File: config.mk
export PLATFORM = ihp-sg13g2
export DESIGN_NAME = sbox_sched
export DESIGN_NICKNAME = d
export VERILOG_FILES = /design/src/rtl/sbox_sched.sv
export SDC_FILE = /design/constraint.sdc
export NUM_CORES = 1
export LEC_CHECK = 0
export ABC_AREA = 0
export BUFFER_PORTS_ARGS = -buffer_cell sg13g2_buf_2
export CORE_ASPECT_RATIO = 1.25
export CORE_MARGIN = 24
export CORE_UTILIZATION = 51
export CTS_CLUSTER_SIZE = 7
export DETAILED_ROUTE_END_ITERATION = 12
export PLACE_DENSITY = 0.84
export SETUP_SLACK_MARGIN = 0.02
export SKIP_CTS_REPAIR_TIMING = 1
export SLEW_MARGIN = 20
export SYNTH_ARGS = -nofsm -noshare
export SYNTH_HDL_FRONTEND = slang
export SYNTH_SLANG_ARGS = --single-unit
File: constraint.sdc
create_clock -name clk -period 1.05 [get_ports clk]
set_input_delay 0.21 -clock clk [delete_from_list [all_inputs] [get_ports clk]]
set_output_delay 0.21 -clock clk [all_outputs]
set_load 0.01 [all_outputs]
File: src/rtl/sbox_sched.sv
// Sequences the eight DES S-box lookups of one 48-bit word through a single
// shared S-box unit, one box at a time, and assembles the 32-bit result.
module sbox_sched #(
  parameter int SB_LAT = 0
) (
  input  logic        clk,
  input  logic        rst,
  input  logic        start,
  input  logic [1:48] din,
  output logic [2:0]  sb_sel,
  output logic [1:6]  sb_in,
  input  logic [1:4]  sb_out,
  output logic        busy,
  output logic        done,
  output logic [1:32] dout
);

  typedef enum logic [1:0] {IDLE, ISSUE, WAIT, DONE} state_t;

  state_t      state;
  state_t      state_nx;
  logic [2:0]  idx;
  logic [2:0]  idx_nx;
  logic [1:48] din_reg;
  logic [1:32] shadow;
  logic [1:32] shadow_nx;
  logic        accept;
  logic        capture;

  // dout is loaded with the fully assembled word, including the nibble
  // captured on the same edge that enters DONE.
  always_ff @(posedge clk) begin
    if (rst) begin
      state   <= IDLE;
      idx     <= 3'd0;
      din_reg <= '0;
      shadow  <= '0;
      dout    <= '0;
    end else begin
      state  <= state_nx;
      idx    <= idx_nx;
      shadow <= shadow_nx;
      if (accept) begin
        din_reg <= din;
      end
      if (state_nx == DONE) begin
        dout <= shadow_nx;
      end
    end
  end

  always_comb begin
    state_nx = state;
    idx_nx   = idx;
    accept   = 1'b0;
    capture  = 1'b0;
    case (state)
      IDLE, DONE: begin
        if (start) begin
          accept   = 1'b1;
          idx_nx   = 3'd0;
          state_nx = ISSUE;
        end else begin
          state_nx = IDLE;
        end
      end
      ISSUE: begin
        if (SB_LAT == 0) begin
          capture = 1'b1;
          if (idx == 3'd7) begin
            state_nx = DONE;
          end else begin
            idx_nx   = idx + 3'd1;
            state_nx = ISSUE;
          end
        end else begin
          state_nx = WAIT;
        end
      end
      WAIT: begin
        capture = 1'b1;
        if (idx == 3'd7) begin
          state_nx = DONE;
        end else begin
          idx_nx   = idx + 3'd1;
          state_nx = ISSUE;
        end
      end
      default: begin
        state_nx = IDLE;
      end
    endcase
  end

  always_comb begin
    shadow_nx = shadow;
    for (int i = 0; i < 8; i++) begin
      if (capture && (idx == 3'(i))) begin
        shadow_nx[4*i+1 +: 4] = sb_out;
      end
    end
  end

  // The lookup address stays put across ISSUE and WAIT because idx only
  // advances when leaving WAIT.
  always_comb begin
    busy   = (state == ISSUE) || (state == WAIT);
    done   = (state == DONE);
    sb_sel = busy ? idx : 3'd0;
    sb_in  = '0;
    if (busy) begin
      for (int i = 0; i < 8; i++) begin
        if (idx == 3'(i)) begin
          sb_in = din_reg[6*i+1 +: 6];
        end
      end
    end
  end

endmodule

File: ihp-sg13g2_excerpts/config.mk
# Some lines of ihp-sg13g2/config.mk
# A value set with ?= is a default, which the design's own settings replace.
export DONT_USE_CELLS += \
sg13g2_lgcp_1 \
sg13g2_sighold \
sg13g2_slgcp_1 \
sg13g2_dfrbp_2
export MIN_ROUTING_LAYER    ?= Metal2
export MAX_ROUTING_LAYER    ?= Metal5
File: ihp-sg13g2_excerpts/tech.lef
# Some lines of ihp-sg13g2/lef/sg13g2_tech.lef
LAYER Metal2
  TYPE ROUTING ;
  DIRECTION VERTICAL ;
  PITCH 0.48 ;
  WIDTH 0.20 ;
END Metal2
LAYER Metal3
  TYPE ROUTING ;
  DIRECTION HORIZONTAL ;
  PITCH 0.42 ;
  WIDTH 0.20 ;
END Metal3
LAYER Metal4
  TYPE ROUTING ;
  DIRECTION VERTICAL ;
  PITCH 0.48 ;
  WIDTH 0.20 ;
END Metal4
LAYER Metal5
  TYPE ROUTING ;
  DIRECTION HORIZONTAL ;
  PITCH 0.42 ;
  WIDTH 0.20 ;
END Metal5
# Some lines of ihp-sg13g2/lef/sg13g2_stdcell.lef
SITE CoreSite
  CLASS CORE ;
  SIZE 0.48 BY 3.78 ;
END CoreSite
File: ihp-sg13g2_excerpts/setRC.tcl
# Some lines of ihp-sg13g2/setRC.tcl
# Resistance in kohm and capacitance in pF, per um of wire. Final timing uses extracted values instead.
set_layer_rc -layer Metal2 -resistance 2.53519E-03 -capacitance 1.69121E-04
set_layer_rc -layer Metal3 -resistance 1.54329E-03 -capacitance 1.82832E-04
set_layer_rc -layer Metal4 -resistance 6.31424E-04 -capacitance 1.66454E-04
set_layer_rc -layer Metal5 -resistance 6.84051E-04 -capacitance 8.57431E-05
set_wire_rc -signal -resistance 2.07259E-03 -capacitance 1.73072E-04
set_wire_rc -clock -resistance 2.48603E-03 -capacitance 1.44812E-04
File: ihp-sg13g2_excerpts/cells.lib
/* Excerpt of the cell library that the flow read, with its values unchanged. It holds, for a
   selection of cell families, the type with the most total area after synthesis (run 1). Some cells
   of the worst setup path after layout (run 1) are included. Some of that path's arcs have their
   delay table, in full. Where several tables fit an arc's edges, the slowest sets its delay; tables
   that set no delay on this path are left out. Further tables are examples, with their first few
   index points only. Other cells, attributes and tables are omitted. */
/* ihp-sg13g2/lib/sg13g2_stdcell_typ_1p20V_25C.lib */
library (sg13g2_stdcell_typ_1p20V_25C) {
  delay_model : table_lookup;
  capacitive_load_unit (1,pf);
  leakage_power_unit : "1pW";
  time_unit : "1ns";
  voltage_unit : "1V";
  nom_temperature : 25;
  nom_voltage : 1.2;
  operating_conditions (sg13g2_stdcell_typ_1p20V_25C) {
    process : 1;
    temperature : 25;
    voltage : 1.2;
  }
  lu_table_template (TIMING_DELAY_7x7ds1) {
    variable_1 : input_net_transition;
    variable_2 : total_output_net_capacitance;
  }
  power_lut_template (passive_POWER_7x1ds1) {
    variable_1 : input_transition_time;
  }
  cell (sg13g2_a21o_1) {
    area : 12.7008;
    pin (X) {
      direction : "output";
      function : "((A1*A2)+B1)";
      timing () {
        related_pin : "B1";
        timing_sense : positive_unate;
        timing_type : combinational;
        when : "(A1 * !A2)";
        cell_fall (TIMING_DELAY_7x7ds1) {
          index_1 ("0.0186, 0.0966, 0.174, 0.3294, 0.6408, 1.263, 2.5074");
          index_2 ("0.001, 0.0234, 0.039, 0.0648, 0.108, 0.18, 0.3");
          values ( \
            "0.0901402, 0.154753, 0.190701, 0.248833, 0.345181, 0.505336, 0.771759", \
            "0.12255, 0.187535, 0.223801, 0.282021, 0.378277, 0.538487, 0.805015", \
            "0.146158, 0.212662, 0.249121, 0.307515, 0.404032, 0.564307, 0.83072", \
            "0.180788, 0.24963, 0.286374, 0.344934, 0.441959, 0.602351, 0.869126", \
            "0.228856, 0.303456, 0.340949, 0.39918, 0.496167, 0.656833, 0.923722", \
            "0.291131, 0.376099, 0.414691, 0.472539, 0.569275, 0.729958, 0.997325", \
            "0.370661, 0.475097, 0.517637, 0.578478, 0.676273, 0.835808, 1.10286" \
          );
        }
      }
    }
    pin (A1) {
      direction : "input";
      capacitance : 0.00271758;
      rise_capacitance : 0.00270998;
      fall_capacitance : 0.00272519;
    }
    pin (A2) {
      direction : "input";
      capacitance : 0.00280734;
      rise_capacitance : 0.00285139;
      fall_capacitance : 0.00276328;
    }
    pin (B1) {
      direction : "input";
      capacitance : 0.00263163;
      rise_capacitance : 0.00269596;
      fall_capacitance : 0.00256731;
    }
  }
  cell (sg13g2_a21oi_1) {
    area : 9.072;
    cell_leakage_power : 114.477;
    pin (Y) {
      direction : "output";
      function : "!((A1*A2)+B1)";
    }
    pin (A1) {
      direction : "input";
      capacitance : 0.00301392;
      rise_capacitance : 0.00298592;
      fall_capacitance : 0.00304192;
    }
    pin (A2) {
      direction : "input";
      capacitance : 0.00304949;
      rise_capacitance : 0.00309582;
      fall_capacitance : 0.00300316;
    }
    pin (B1) {
      direction : "input";
      capacitance : 0.00287829;
      rise_capacitance : 0.0029488;
      fall_capacitance : 0.00280779;
    }
  }
  cell (sg13g2_dfrbpq_1) {
    area : 48.9888;
    cell_leakage_power : 510.516;
    pin (Q) {
      direction : "output";
      function : "IQ";
    }
    pin (CLK) {
      direction : "input";
      capacitance : 0.00276968;
      rise_capacitance : 0.00296935;
      fall_capacitance : 0.00253673;
      internal_power () {
        rise_power (passive_POWER_7x1ds1) {
          index_1 ("0.0186, 0.0966, 0.174");
          values ( \
            "0.0110468, 0.0106605, 0.0106869" \
          );
        }
      }
    }
    pin (D) {
      direction : "input";
      capacitance : 0.00141962;
      rise_capacitance : 0.00140953;
      fall_capacitance : 0.00142972;
    }
    pin (RESET_B) {
      direction : "input";
      capacitance : 0.00508666;
      rise_capacitance : 0.00509659;
      fall_capacitance : 0.00507838;
    }
    ff (IQ,IQN) {
      clear : "RESET_B'";
      clocked_on : "CLK";
      next_state : "D";
    }
  }
  cell (sg13g2_dfrbpq_2) {
    area : 50.8032;
    pin (Q) {
      direction : "output";
      function : "IQ";
      timing () {
        related_pin : "CLK";
        timing_sense : non_unate;
        timing_type : rising_edge;
        cell_fall (TIMING_DELAY_7x7ds1) {
          index_1 ("0.0186, 0.0966, 0.174, 0.3294, 0.6408, 1.263, 2.5074");
          index_2 ("0.001, 0.0468, 0.078, 0.1296, 0.216, 0.36, 0.6");
          values ( \
            "0.166796, 0.229169, 0.264228, 0.321604, 0.417295, 0.576601, 0.841756", \
            "0.204373, 0.266674, 0.301771, 0.359087, 0.454836, 0.614001, 0.879566", \
            "0.229688, 0.291984, 0.327085, 0.384473, 0.480137, 0.639458, 0.904642", \
            "0.266348, 0.328652, 0.363775, 0.42114, 0.516847, 0.676008, 0.941281", \
            "0.317347, 0.379652, 0.414753, 0.472102, 0.567793, 0.727, 0.992259", \
            "0.386113, 0.448498, 0.483598, 0.540978, 0.636648, 0.795895, 1.06114", \
            "0.47277, 0.535037, 0.570129, 0.627507, 0.723248, 0.882508, 1.14765" \
          );
        }
      }
    }
    pin (CLK) {
      direction : "input";
      capacitance : 0.00277906;
      rise_capacitance : 0.00297907;
      fall_capacitance : 0.00254571;
    }
    pin (D) {
      direction : "input";
      capacitance : 0.00142328;
      rise_capacitance : 0.00141333;
      fall_capacitance : 0.00143324;
    }
    pin (RESET_B) {
      direction : "input";
      capacitance : 0.00513072;
      rise_capacitance : 0.00514108;
      fall_capacitance : 0.00512209;
    }
    ff (IQ,IQN) {
      clear : "RESET_B'";
      clocked_on : "CLK";
      next_state : "D";
    }
  }
  cell (sg13g2_mux2_1) {
    area : 18.144;
    cell_leakage_power : 246.339;
    pin (X) {
      direction : "output";
      function : "(!S*A0)+(S*A1)";
    }
    pin (A0) {
      direction : "input";
      capacitance : 0.00278055;
      rise_capacitance : 0.00282301;
      fall_capacitance : 0.00273808;
    }
    pin (A1) {
      direction : "input";
      capacitance : 0.00288461;
      rise_capacitance : 0.0029269;
      fall_capacitance : 0.00284232;
    }
    pin (S) {
      direction : "input";
      capacitance : 0.00505031;
      rise_capacitance : 0.00509659;
      fall_capacitance : 0.00500403;
    }
  }
  cell (sg13g2_nand2_1) {
    area : 7.2576;
    cell_leakage_power : 81.2456;
    pin (Y) {
      direction : "output";
      function : "!(A*B)";
    }
    pin (A) {
      direction : "input";
      capacitance : 0.00288593;
      rise_capacitance : 0.00292764;
      fall_capacitance : 0.00284422;
    }
    pin (B) {
      direction : "input";
      capacitance : 0.00297812;
      rise_capacitance : 0.00309603;
      fall_capacitance : 0.0028602;
    }
  }
  cell (sg13g2_nor2_1) {
    area : 7.2576;
    pin (Y) {
      direction : "output";
      function : "!(A+B)";
      timing () {
        related_pin : "A";
        timing_sense : negative_unate;
        timing_type : combinational;
        cell_rise (TIMING_DELAY_7x7ds1) {
          index_1 ("0.0186, 0.0966, 0.174, 0.3294, 0.6408, 1.263, 2.5074");
          index_2 ("0.001, 0.0234, 0.039, 0.0648, 0.108, 0.18, 0.3");
          values ( \
            "0.0419479, 0.172917, 0.262696, 0.410879, 0.65908, 1.07259, 1.76256", \
            "0.0656106, 0.20404, 0.294121, 0.442904, 0.691418, 1.10509, 1.79543", \
            "0.078468, 0.231196, 0.322426, 0.471306, 0.720053, 1.13415, 1.82326", \
            "0.0942048, 0.278964, 0.376611, 0.528871, 0.778382, 1.19248, 1.88214", \
            "0.113173, 0.354733, 0.468592, 0.635964, 0.89528, 1.31255, 2.0027", \
            "0.138483, 0.462657, 0.607311, 0.806095, 1.09842, 1.54006, 2.23976", \
            "0.171975, 0.607649, 0.801928, 1.06065, 1.41535, 1.92632, 2.68189" \
          );
        }
      }
    }
    pin (A) {
      direction : "input";
      capacitance : 0.00304068;
      rise_capacitance : 0.00301218;
      fall_capacitance : 0.00306918;
    }
    pin (B) {
      direction : "input";
      capacitance : 0.00291906;
      rise_capacitance : 0.00299277;
      fall_capacitance : 0.00284534;
    }
  }
}
# Use of the excerpt's cells after synthesis (run 1)
synth_cells_by_type:
  columns: ["cell_type", "count", "total_area_um2"]
  rows:
  - ["dfrbpq_1", 113, 5535.7]
  - ["nand2_1", 168, 1219.3]
  - ["a21oi_1", 105, 952.6]
  - ["mux2_1", 21, 381.0]
  - ["a21o_1", 7, 88.9]
  - ["nor2_1", 11, 79.8]
  - ["other types (22)", 141, 1492.8]
  - ["all cells", 566, 9750.1]

# Cell delays on the worst setup path of the routed design (run 1)
# With extracted wires. A load is pins plus wire; the timer also models wire resistance, so a delay can differ from the table's value at that load.
layout_path_start:
  path_kind: "register to output"
  launch_clk_at_ns: 0.3607
layout_path_arcs:
  columns: ["cell_type", "pins", "edge_in_out", "input_wire_delay_ns", "in_slew_ns", "fanout", "output_load_pF", "cell_delay_ns", "t_out_ns"]
  rows:
  - ["dfrbpq_2", "CLK to Q", "rise to fall", 0.0000, 0.0229, 7, 0.0465, 0.2302, 0.5909]
  - ["buf_8", "A to X", "fall to fall", 0.0006, 0.0814, 7, 0.0377, 0.1059, 0.6973]
  - ["nor2_1", "A to Y", "fall to rise", 0.0005, 0.0306, 3, 0.0150, 0.1282, 0.8260]
  - ["a221oi_1", "A2 to Y", "rise to fall", 0.0002, 0.1387, 1, 0.0075, 0.1332, 0.9594]
  - ["a21o_1", "B1 to X", "fall to fall", 0.0001, 0.0995, 1, 0.0150, 0.1639, 1.1234]
  - ["a21oi_1", "A1 to Y", "fall to rise", 0.0004, 0.0626, 1, 0.0110, 0.1222, 1.2460]
  - ["buf_2", "A to X", "rise to rise", 0.0002, 0.1148, 1, 0.0209, 0.1300, 1.3762]
layout_capture:
  arrival_ns: 1.3769
  t_required_ns: 0.8400
  path_slack_ns: -0.5369

==> metrics, run 1 <==
status=finished, violations left; failing checks=max-fanout violations, negative setup slack; minimum clock period=1590 ps; slowest stage cell, crit path=dfrbpq_2; Total GRT Usage=8.51%; Reg clk slew, reported paths=30 ps; Final Setup Violations=119; max reg flops=48; pin count of the biggest net entering global routing=17; f_max=630 MHz; Buf/Inv on CP=2; Root Driver=buf_8; Metal3 WL post-DR=9.34 mm; Pleak=373 nW; Max Root-Sink Buffers=3; gpl congestion=0.521; Cells after Synth=566; Final #Nets=948; die span in x=172 um; Final period util=151%; Residual DRC=0; cts bufs inserted=49; DP Cell Count=814; Metal2 Wirelength=15.9 mm; Final Hold Vio Count=0; core area=0.0187 sq mm; actual slew at the worst max-slew pin=244 ps; Die ar.=0.0348 sq mm; commonest cells after routing, fill and taps aside=113 x tiehi, 112 x buf_2, 110 x dfrbpq_1; DR iter-0 viols=461; Ys Warns=1; Finished Cell Area=0.0155 sq mm; n_diodes=0; sequential fraction of the synthesis area=56.8%; Post-Route WL=27.3 mm; Yosys top cell by area=dfrbpq_1; routed vias=5297; Hold WC Path Type=in -> reg; RSZ-0062 raised after global routing=yes; CTS H-tree depth=5; Final ANT Viol Nets=0; skew final=5.34 ps; Sink Count=113; I/O pins=98; PwrDens=858 mW/mm^2; # fillers=588; Yosys top cell area share=56.8%; CTS tree=built; most area-consuming cells after synthesis=dfrbpq_1 57%, nand2_1 13%, a21oi_1 9.8%; Crit path max-delay family=compound AO/OA/AOI/OAI gates; DRT Pass-1 Iters=7; CP max stage delay=230 ps; Final Power=13.3 mW; Post-Syn Area=0.00975 sq mm; vias in the first global route=4844; CP Data Required Time=840 ps; # rows=40; WP data arrival=1380 ps; Die Ht=203 um; first-pass GRT wire length=33.4 mm; syn_area_per_cell=17.2 sq um; total gr overflow=0; Synth Register Bits=113; crit-path max FO=7; post-DP HPWL=16.5 mm; IO buf count=97; CP Capture Type=output pin; Area Growth Syn to Fin=58.8%; worst-skew pair later-pin latency=370 ps; num tapcells=0; Critical Setup Path Class=reg -> out; pins over their fanout limit=1; vias per inst=5.85; dpl cell area=0.0119 sq mm; initial antenna violation count=0; Non-Filler Instances=906; post-DR wirelength/cell=30.1 um; commonest non-fill, non-tap cell in the layout=tiehi; Initial Util=52.3%; max-cap violation count=0; CP cell instances=buf_8 > nor2_1 > a221oi_1 > a21o_1 > a21oi_1 > buf_2; worst vdd ir=13.3 mV; Finished Core Util=83.0%; share of layout cells above drive strength 1=45.8%; Netlist cell types=28; relative slew slack=90.3%; Final WS setup=-537 ps; final count of pins violating max slew=0; wire length on Metal4=1.97 mm; Startpoint Class=register
-- cells by family after synthesis --
| family | synth area share [%] |
|---|---|
| xor gates and xnor gates | 0.149 |
| DFF | 56.8 |
| other | 0.0744 |
| buffers and inverters | 5.82 |
| AOI/OAI and AO/OA | 13.1 |
| muxes | 3.91 |
| and+or+nand+nor | 20.2 |
-- synth_stat cells (all sizes together) --
| master | number |
|---|---|
| a21o | 7 |
| a21oi | 105 |
| a221oi | 6 |
| a22oi | 13 |
| and2 | 5 |
| buf | 48 |
| dfrbpq | 113 |
| inv | 4 |
| mux2 | 21 |
| nand2 | 169 |
| nand2b | 18 |
| nand3 | 16 |
| nand4 | 1 |
| nor2 | 11 |
| nor2b | 17 |
| nor3 | 2 |
| nor4 | 4 |
| o21ai | 1 |
| or2 | 3 |
| tiehi | 1 |
| xnor2 | 1 |
-- layer usage --
layer   vias to the layer above  track usage (%)  share of wire (%)
Metal1                     2554                -                  -
Metal2                     2488             24.0                 58
Metal3                      249             11.3                 34
Metal4                        6                0                7.2
Metal5                        -                0               0.12
-- path summary, 6_finish.rpt --
check / depth (start not counted) / start / slack, ps / end
max: 6 / idx[1] / -540 / sb_in[4]
min: 3 / din[1] / 20 / din_reg[1]
max reg2reg: 10 / state[1] / -170 / dout[12]
min reg2reg: 2 / shadow[21] / 300 / dout[21]
-- where the power goes --
group	internal (mW)	total, mW	switching [mW]
registers	5.98	6.05	0.0691
clock network	4.55	6.39	1.84
logic	0.412	0.848	0.436
total	10.9	13.3	2.34
-- metrics by stage --
| stage | setup slack [ps] | setup TNS (ps) | hold WS (ps) |
|---|---|---|---|
| after floorplan | 2.78 | 0 | 273 |
| after global placement | -82.8 | -3020 | 281 |
| after detailed placement | -120 | -6420 | 287 |
| after CTS | -503 | -11360 | 1.37 |
| after global routing | -604 | -21100 | 2.19 |
| final | -537 | -13670 | 22.4 |
-- final cells by class --
| type | count | area [sq um] | share of cell area [%] |
|---|---|---|---|
| clock buffers | 49 | 1500 | 9.71 |
| clock inverters | 15 | 81.6 | 0.527 |
| inverters | 4 | 29.0 | 0.187 |
| multi-input cells | 400 | 4440 | 28.7 |
| flip-flops and latches | 113 | 5540 | 35.8 |
| tie cells | 113 | 820 | 5.30 |
| repair buffers | 212 | 3070 | 19.8 |
-- tightest hold or removal path: stages --
cell,delay [ps]
buf_2,60
nand2_2,30
a21oi_2,50
No activity file was read; power rests on OpenSTA's default activity.
==> run 2: changes to the inputs <==
--- a/config.mk
+++ b/config.mk
@@ -14,2 +14,3 @@
 export DETAILED_ROUTE_END_ITERATION = 12
+export HOLD_SLACK_MARGIN = 0.06
 export PLACE_DENSITY = 0.84
--- a/constraint.sdc
+++ b/constraint.sdc
@@ -3,2 +3,2 @@
 set_output_delay 0.21 -clock clk [all_outputs]
-set_load 0.01 [all_outputs]
+set_load 0.02 [all_outputs]
==> run 2 against run 1 <==
  * The run still ends with max-fanout violations, negative setup slack unresolved
  * Critical path depth rose by 1
  * Non-clock buffer count rose by 60
  * Design area rose by 5.5%
  * Via count rose by 8.7%
  * Core utilization rose by 4.6 points
  * Critical endpoint unchanged
  * Highest routed layer unchanged
==> metrics, run 2 (synthesized netlist as in run 1, its figures left out) <==
post-DR wirelength/cell=30.2 um (+0.20%); r2r setup slk=-260 ps (-90 ps); DR iter-0 viols=524 (+14%); CTS tree=built; vias in the first global route=5036 (+4.0%); Final WS setup=-481 ps (+56.2 ps); relative slew slack=89.0% (-1.2 points); Critical Setup Path Class=reg -> out; max-cap violation count=0 (unchanged); IO buf count=97 (unchanged); Die Ht=203 um (unchanged); n_diodes=0 (unchanged); Root Driver=buf_8; CP Data Required Time=840 ps (about the same); pin count of the biggest net entering global routing=17 (unchanged); wire length on Metal4=2.78 mm (+41%); Metal2 Wirelength=16.5 mm (+3.3%); # rows=40 (unchanged); worst-skew pair later-pin latency=370 ps (about the same); RSZ-0062 raised after global routing=yes; failing checks=max-fanout violations, negative setup slack; CP Capture Type=output pin; Metal3 WL post-DR=9.86 mm (+5.5%); Initial Util=52.3% (unchanged); commonest cells after routing, fill and taps aside=113 x tiehi, 110 x dfrbpq_1, 105 x buf_2; Max Root-Sink Buffers=3 (unchanged); vias per inst=5.96 (+1.9%); combinational fraction of design power=7.3% (+0.9 points); Residual DRC=0 (unchanged); total gr overflow=0 (unchanged); Non-Filler Instances=966 (+6.6%); Final period util=146% (-5.4 points); DRT Pass-1 Iters=5 (-2); initial antenna violation count=0 (unchanged); Area Growth Syn to Fin=67.6%; crit-path max FO=8 (+1); cts bufs inserted=49 (unchanged); Sink Count=113 (unchanged); post-DP HPWL=16.7 mm (+1.2%); max reg flops=48 (unchanged); Final Hold Vio Count=0 (unchanged); Final Power=13.4 mW (+1.1%); gpl congestion=0.524 (+0.63%); CTS H-tree depth=5 (unchanged); dpl cell area=0.0122 sq mm (+1.9%); die span in x=172 um (unchanged); first-pass GRT wire length=34.6 mm (+3.6%); core area=0.0187 sq mm (unchanged); PwrDens=822 mW/mm^2 (-4.2%); I/O pins=98 (unchanged); Flop pwr share=44.9% (-0.6 points); Post-Route WL=29.1 mm (+6.8%); num tapcells=0 (unchanged); commonest non-fill, non-tap cell in the layout=tiehi; final count of pins violating max slew=0 (unchanged); skew final=7.13 ps (+1.80 ps); Startpoint Class=register; WP data arrival=1320 ps (-60 ps); Final ANT Viol Nets=0 (unchanged); Hold WC Path Type=in -> reg; Finished Cell Area=0.0163 sq mm (+5.5%); f_max=653 MHz (+3.7%); DP Cell Count=830 (+2.0%); Setup TNS Final=-15710 ps (-2040 ps); Total GRT Usage=8.73% (+0.23 points); # fillers=470 (-20%); actual slew at the worst max-slew pin=275 ps (+30.5 ps); routed vias=5757 (+8.7%); worst vdd ir=19.9 mV (+50%); share of layout cells above drive strength 1=42.7% (-3.2 points); switch share=17.9% (+0.25 points); Final Setup Violations=115 (-3.4%); pins over their fanout limit=1 (unchanged); dpl ws=-84.9 ps (+34.6 ps); minimum clock period=1530 ps (-56.2 ps); P_sw=2.40 mW (+2.6%); Pint=11.0 mW (+0.80%); Reg clk slew, reported paths=20 ps (about the same); clock network fraction of total power=47.8% (-0.3 points); Die ar.=0.0348 sq mm (unchanged); status=finished, violations left; Final #Nets=1008 (+6.3%); Pleak=349 nW (-6.5%)
[run 2: cell types whose count changed in the layout (fill, tap and decap cells not counted), sizes merged]
| cell | before | now |
|---|---|---|
| buf | 260 | 272 |
| dlygate4sd3 | 1 | 49 |
[run 2: layout make-up]
cell class	count	area [sq um]	share of cell area (%)
clock buffers	49	1500	9.21
inverters	4	29.0	0.178
flip-flops and latches	113	5540	33.9
repair buffers	272	3920	24.0
tie cells	113	820	5.02
clock inverters	15	81.6	0.500
multi-input cells	400	4450	27.2
[run 2: stage by stage]
step	util (%)	hold WS (ps)
final	87.6	80.0
after global routing	87.6	71.4
after CTS	73.7	7.17
after detailed placement	65.2	289
after global placement	65.1	285
after floorplan	-	273
[run 2: final timing paths]
check	from	to	cells past startpoint
hold / removal	start	state[0]	3
setup / recovery	idx[1]	sb_in[4]	7
hold reg to reg	dout[32]	dout[32]	2
setup reg to reg	state[0]	dout[17]	10
[run 2: routing by layer]
| layer | global-route usage, % | vias to the layer above | share of wire, % |
|---|---|---|---|
| Metal1 | - | 2672 | - |
| Metal2 | 24.1 | 2725 | 57 |
| Metal3 | 11.5 | 353 | 34 |
| Metal4 | 0.567 | 7 | 9.5 |
| Metal5 | 0 | - | 0.12 |
[run 2: power by group through the flow]
| stage | logic, mW | clock network [mW] | registers, mW |
|---|---|---|---|
| after floorplan | 0.312 | 0 | 6.05 |
| after global placement | 0.523 | 0 | 6.07 |
| after detailed placement | 0.544 | 0 | 6.07 |
| after CTS | 0.552 | 6.37 | 6.03 |
| after global routing | 1.03 | 6.67 | 6.04 |
| final | 0.978 | 6.42 | 6.04 |
[run 2: critical path, stage by stage (launching register included)]
cell	delay, ps
dfrbpq_2	210
buf_8	100
buf_8	80
nor2_2	50
a221oi_1	190
a21o_1	140
a21oi_2	80
buf_2	110
==> run 3: changes to the inputs <==
- CORE_UTILIZATION: 51 -> 40
- PLACE_DENSITY: 0.84 -> 0.7
- RECOVER_POWER: default -> 50
==> run 3 against run 2 <==
  * Largest cell class unchanged
  * Clock skew decreased by 4.0 ps
  * Non-clock buffer count increased by 8
  * Wire length decreased by 9.3%
  * Combinational power increased by 8%
  * Global-route usage decreased by 1.6 points
  * Design area increased by 4.3%
  * Worst setup slack improved by 10 ps
  * Critical path depth decreased by 1
  * The flow still finishes with violations (max-fanout violations, negative setup slack)
==> metrics, run 3 (synthesized netlist as in run 1, its figures left out) <==
crit-path max FO=7 (-1); RSZ-0062 raised after global routing=yes; f_max=658 MHz (+0.67%); Final Power=13.4 mW (-0.24%); max-cap violation count=0 (unchanged); Critical Setup Path Class=reg -> out; Sink Count=113 (unchanged); IO buf count=97 (unchanged); routed vias=5332 (-7.4%); Total GRT Usage=7.08% (-1.6 points); total gr overflow=0 (unchanged); worst-skew pair later-pin latency=360 ps (about the same); CP Data Required Time=840 ps (about the same); Residual DRC=0 (unchanged); WP data arrival=1310 ps (about the same); DRT Pass-1 Iters=5 (unchanged); Setup TNS Final=-13760 ps (+1950 ps); Top cell by count, worst path=buf_2; # fillers=941 (+100%); relative slew slack=91.0% (+1.9 points); die span in x=188 um (+9.3%); Root Driver=buf_8; commonest cells after routing, fill and taps aside=116 x nand2_2, 113 x tiehi, 110 x dfrbpq_1; core area=0.0237 sq mm (+27%); CTS tree=built; Initial Util=41.2% (-11 points); post-DP HPWL=17.3 mm (+3.6%); Max Root-Sink Buffers=3 (unchanged); Startpoint Class=register; Die Ht=223 um (+9.9%); Non-Filler Instances=974 (+0.83%); vias in the first global route=4980 (-1.1%); PwrDens=786 mW/mm^2 (-4.4%); actual slew at the worst max-slew pin=226 ps (-48.6 ps); Metal3 WL post-DR=9.63 mm (-2.3%); Reg clk slew, reported paths=20 ps (about the same); DP Cell Count=825 (-0.60%); Hold Path Cell Cnt=3 (unchanged); CP Capture Type=output pin; # rows=45 (+13%); n_diodes=0 (unchanged); skew final=3.09 ps (-4.05 ps); num tapcells=0 (unchanged); post-DR wirelength/cell=27.1 um (-10%); I/O pins=98 (unchanged); CP cell instances=buf_2 > mux2_1 > a22oi_1 > a21o_1 > a21oi_2 > buf_2; DR iter-0 viols=339 (-35%); pins over their fanout limit=1 (unchanged); CTS H-tree depth=5 (unchanged); Final period util=145% (-0.96 points); commonest non-fill, non-tap cell in the layout=nand2_2; max reg flops=48 (unchanged); Finished Core Util=72.0% (-16 points); Pleak=612 nW (+75%); Hold WC Path Type=in -> reg; Final Setup Violations=121 (+5.2%); Final WS setup=-471 ps (+10.1 ps); share of layout cells above drive strength 1=43.2% (+0.57 points); slowest stage cell, crit path=dfrbpq_2; cts bufs inserted=49 (unchanged); pin count of the biggest net entering global routing=17 (unchanged); gpl congestion=0.534 (+1.9%); Final ANT Viol Nets=0 (unchanged); vias per inst=5.47 (-8.1%); Area Growth Syn to Fin=74.8%; failing checks=max-fanout violations, negative setup slack; first-pass GRT wire length=33.6 mm (-3.0%); worst vdd ir=14.1 mV (-29%); r2r worst-path depth=9 (-1); Final Hold Vio Count=0 (unchanged); minimum clock period=1520 ps (-10.1 ps); status=finished, violations left; CP max stage delay=250 ps (+40 ps); Metal2 Wirelength=15.9 mm (-3.5%); Post-Route WL=26.4 mm (-9.3%); wire length on Metal4=913 um (-67%); Die ar.=0.0418 sq mm (+20%); Final #Nets=1016 (+0.79%); initial antenna violation count=0 (unchanged); final count of pins violating max slew=0 (unchanged)
run 3: routing by layer:
layer / track usage (%) / part of all wire (%) / up-vias
Metal1: - / - / 2692
Metal4: 0.0865 / 3.5 / 0
Metal2: 19.2 / 60 / 2488
Metal3: 10.2 / 36 / 152
Metal5: 0 / 0 / -
run 3: final timing paths:
check	from	end	slack [ps]
setup / recovery	idx[1]	sb_in[2]	-470
hold / removal	sb_out[1]	shadow[9]	100
setup reg to reg	state[0]	shadow[10]	-230
hold reg to reg	dout[16]	dout[16]	290
run 3: per-stage QoR:
step | setup WS (ps) | hold slack (ps) | instance area, sq um
floorplan | 11.0 | 273 | 10600
global placement | -190 | 282 | 12100
detailed placement | -210 | 289 | 12100
CTS | -597 | 5.66 | 13700
global route | -563 | 74.2 | 17000
finish | -471 | 102 | 17000
run 3: power breakdown:
group / total, mW / internal (mW) / switching, mW
clock: 6.30 / 4.55 / 1.75
sequential: 6.04 / 5.98 / 0.0576
combinational: 1.06 / 0.593 / 0.470
run 3: final cells by class:
cell class | count | area (sq um) | area share [%]
Tie cell | 113 | 820 | 4.81
Timing Repair Buffer | 280 | 4530 | 26.6
Clock buffer | 49 | 1500 | 8.82
Multi-Input combinational cell | 400 | 4520 | 26.5
Sequential cell | 113 | 5540 | 32.5
Clock inverter | 15 | 81.6 | 0.479
Inverter | 4 | 45.4 | 0.266
run 3: worst max-delay path: cells and delay by family (launching register included):
| family | cells | cell delay (ps) |
|---|---|---|
| multiplexers | 1 | 170 |
| AO/OA/AOI/OAI | 3 | 290 |
| flip-flops | 1 | 250 |
| buffers and inverters | 2 | 240 |
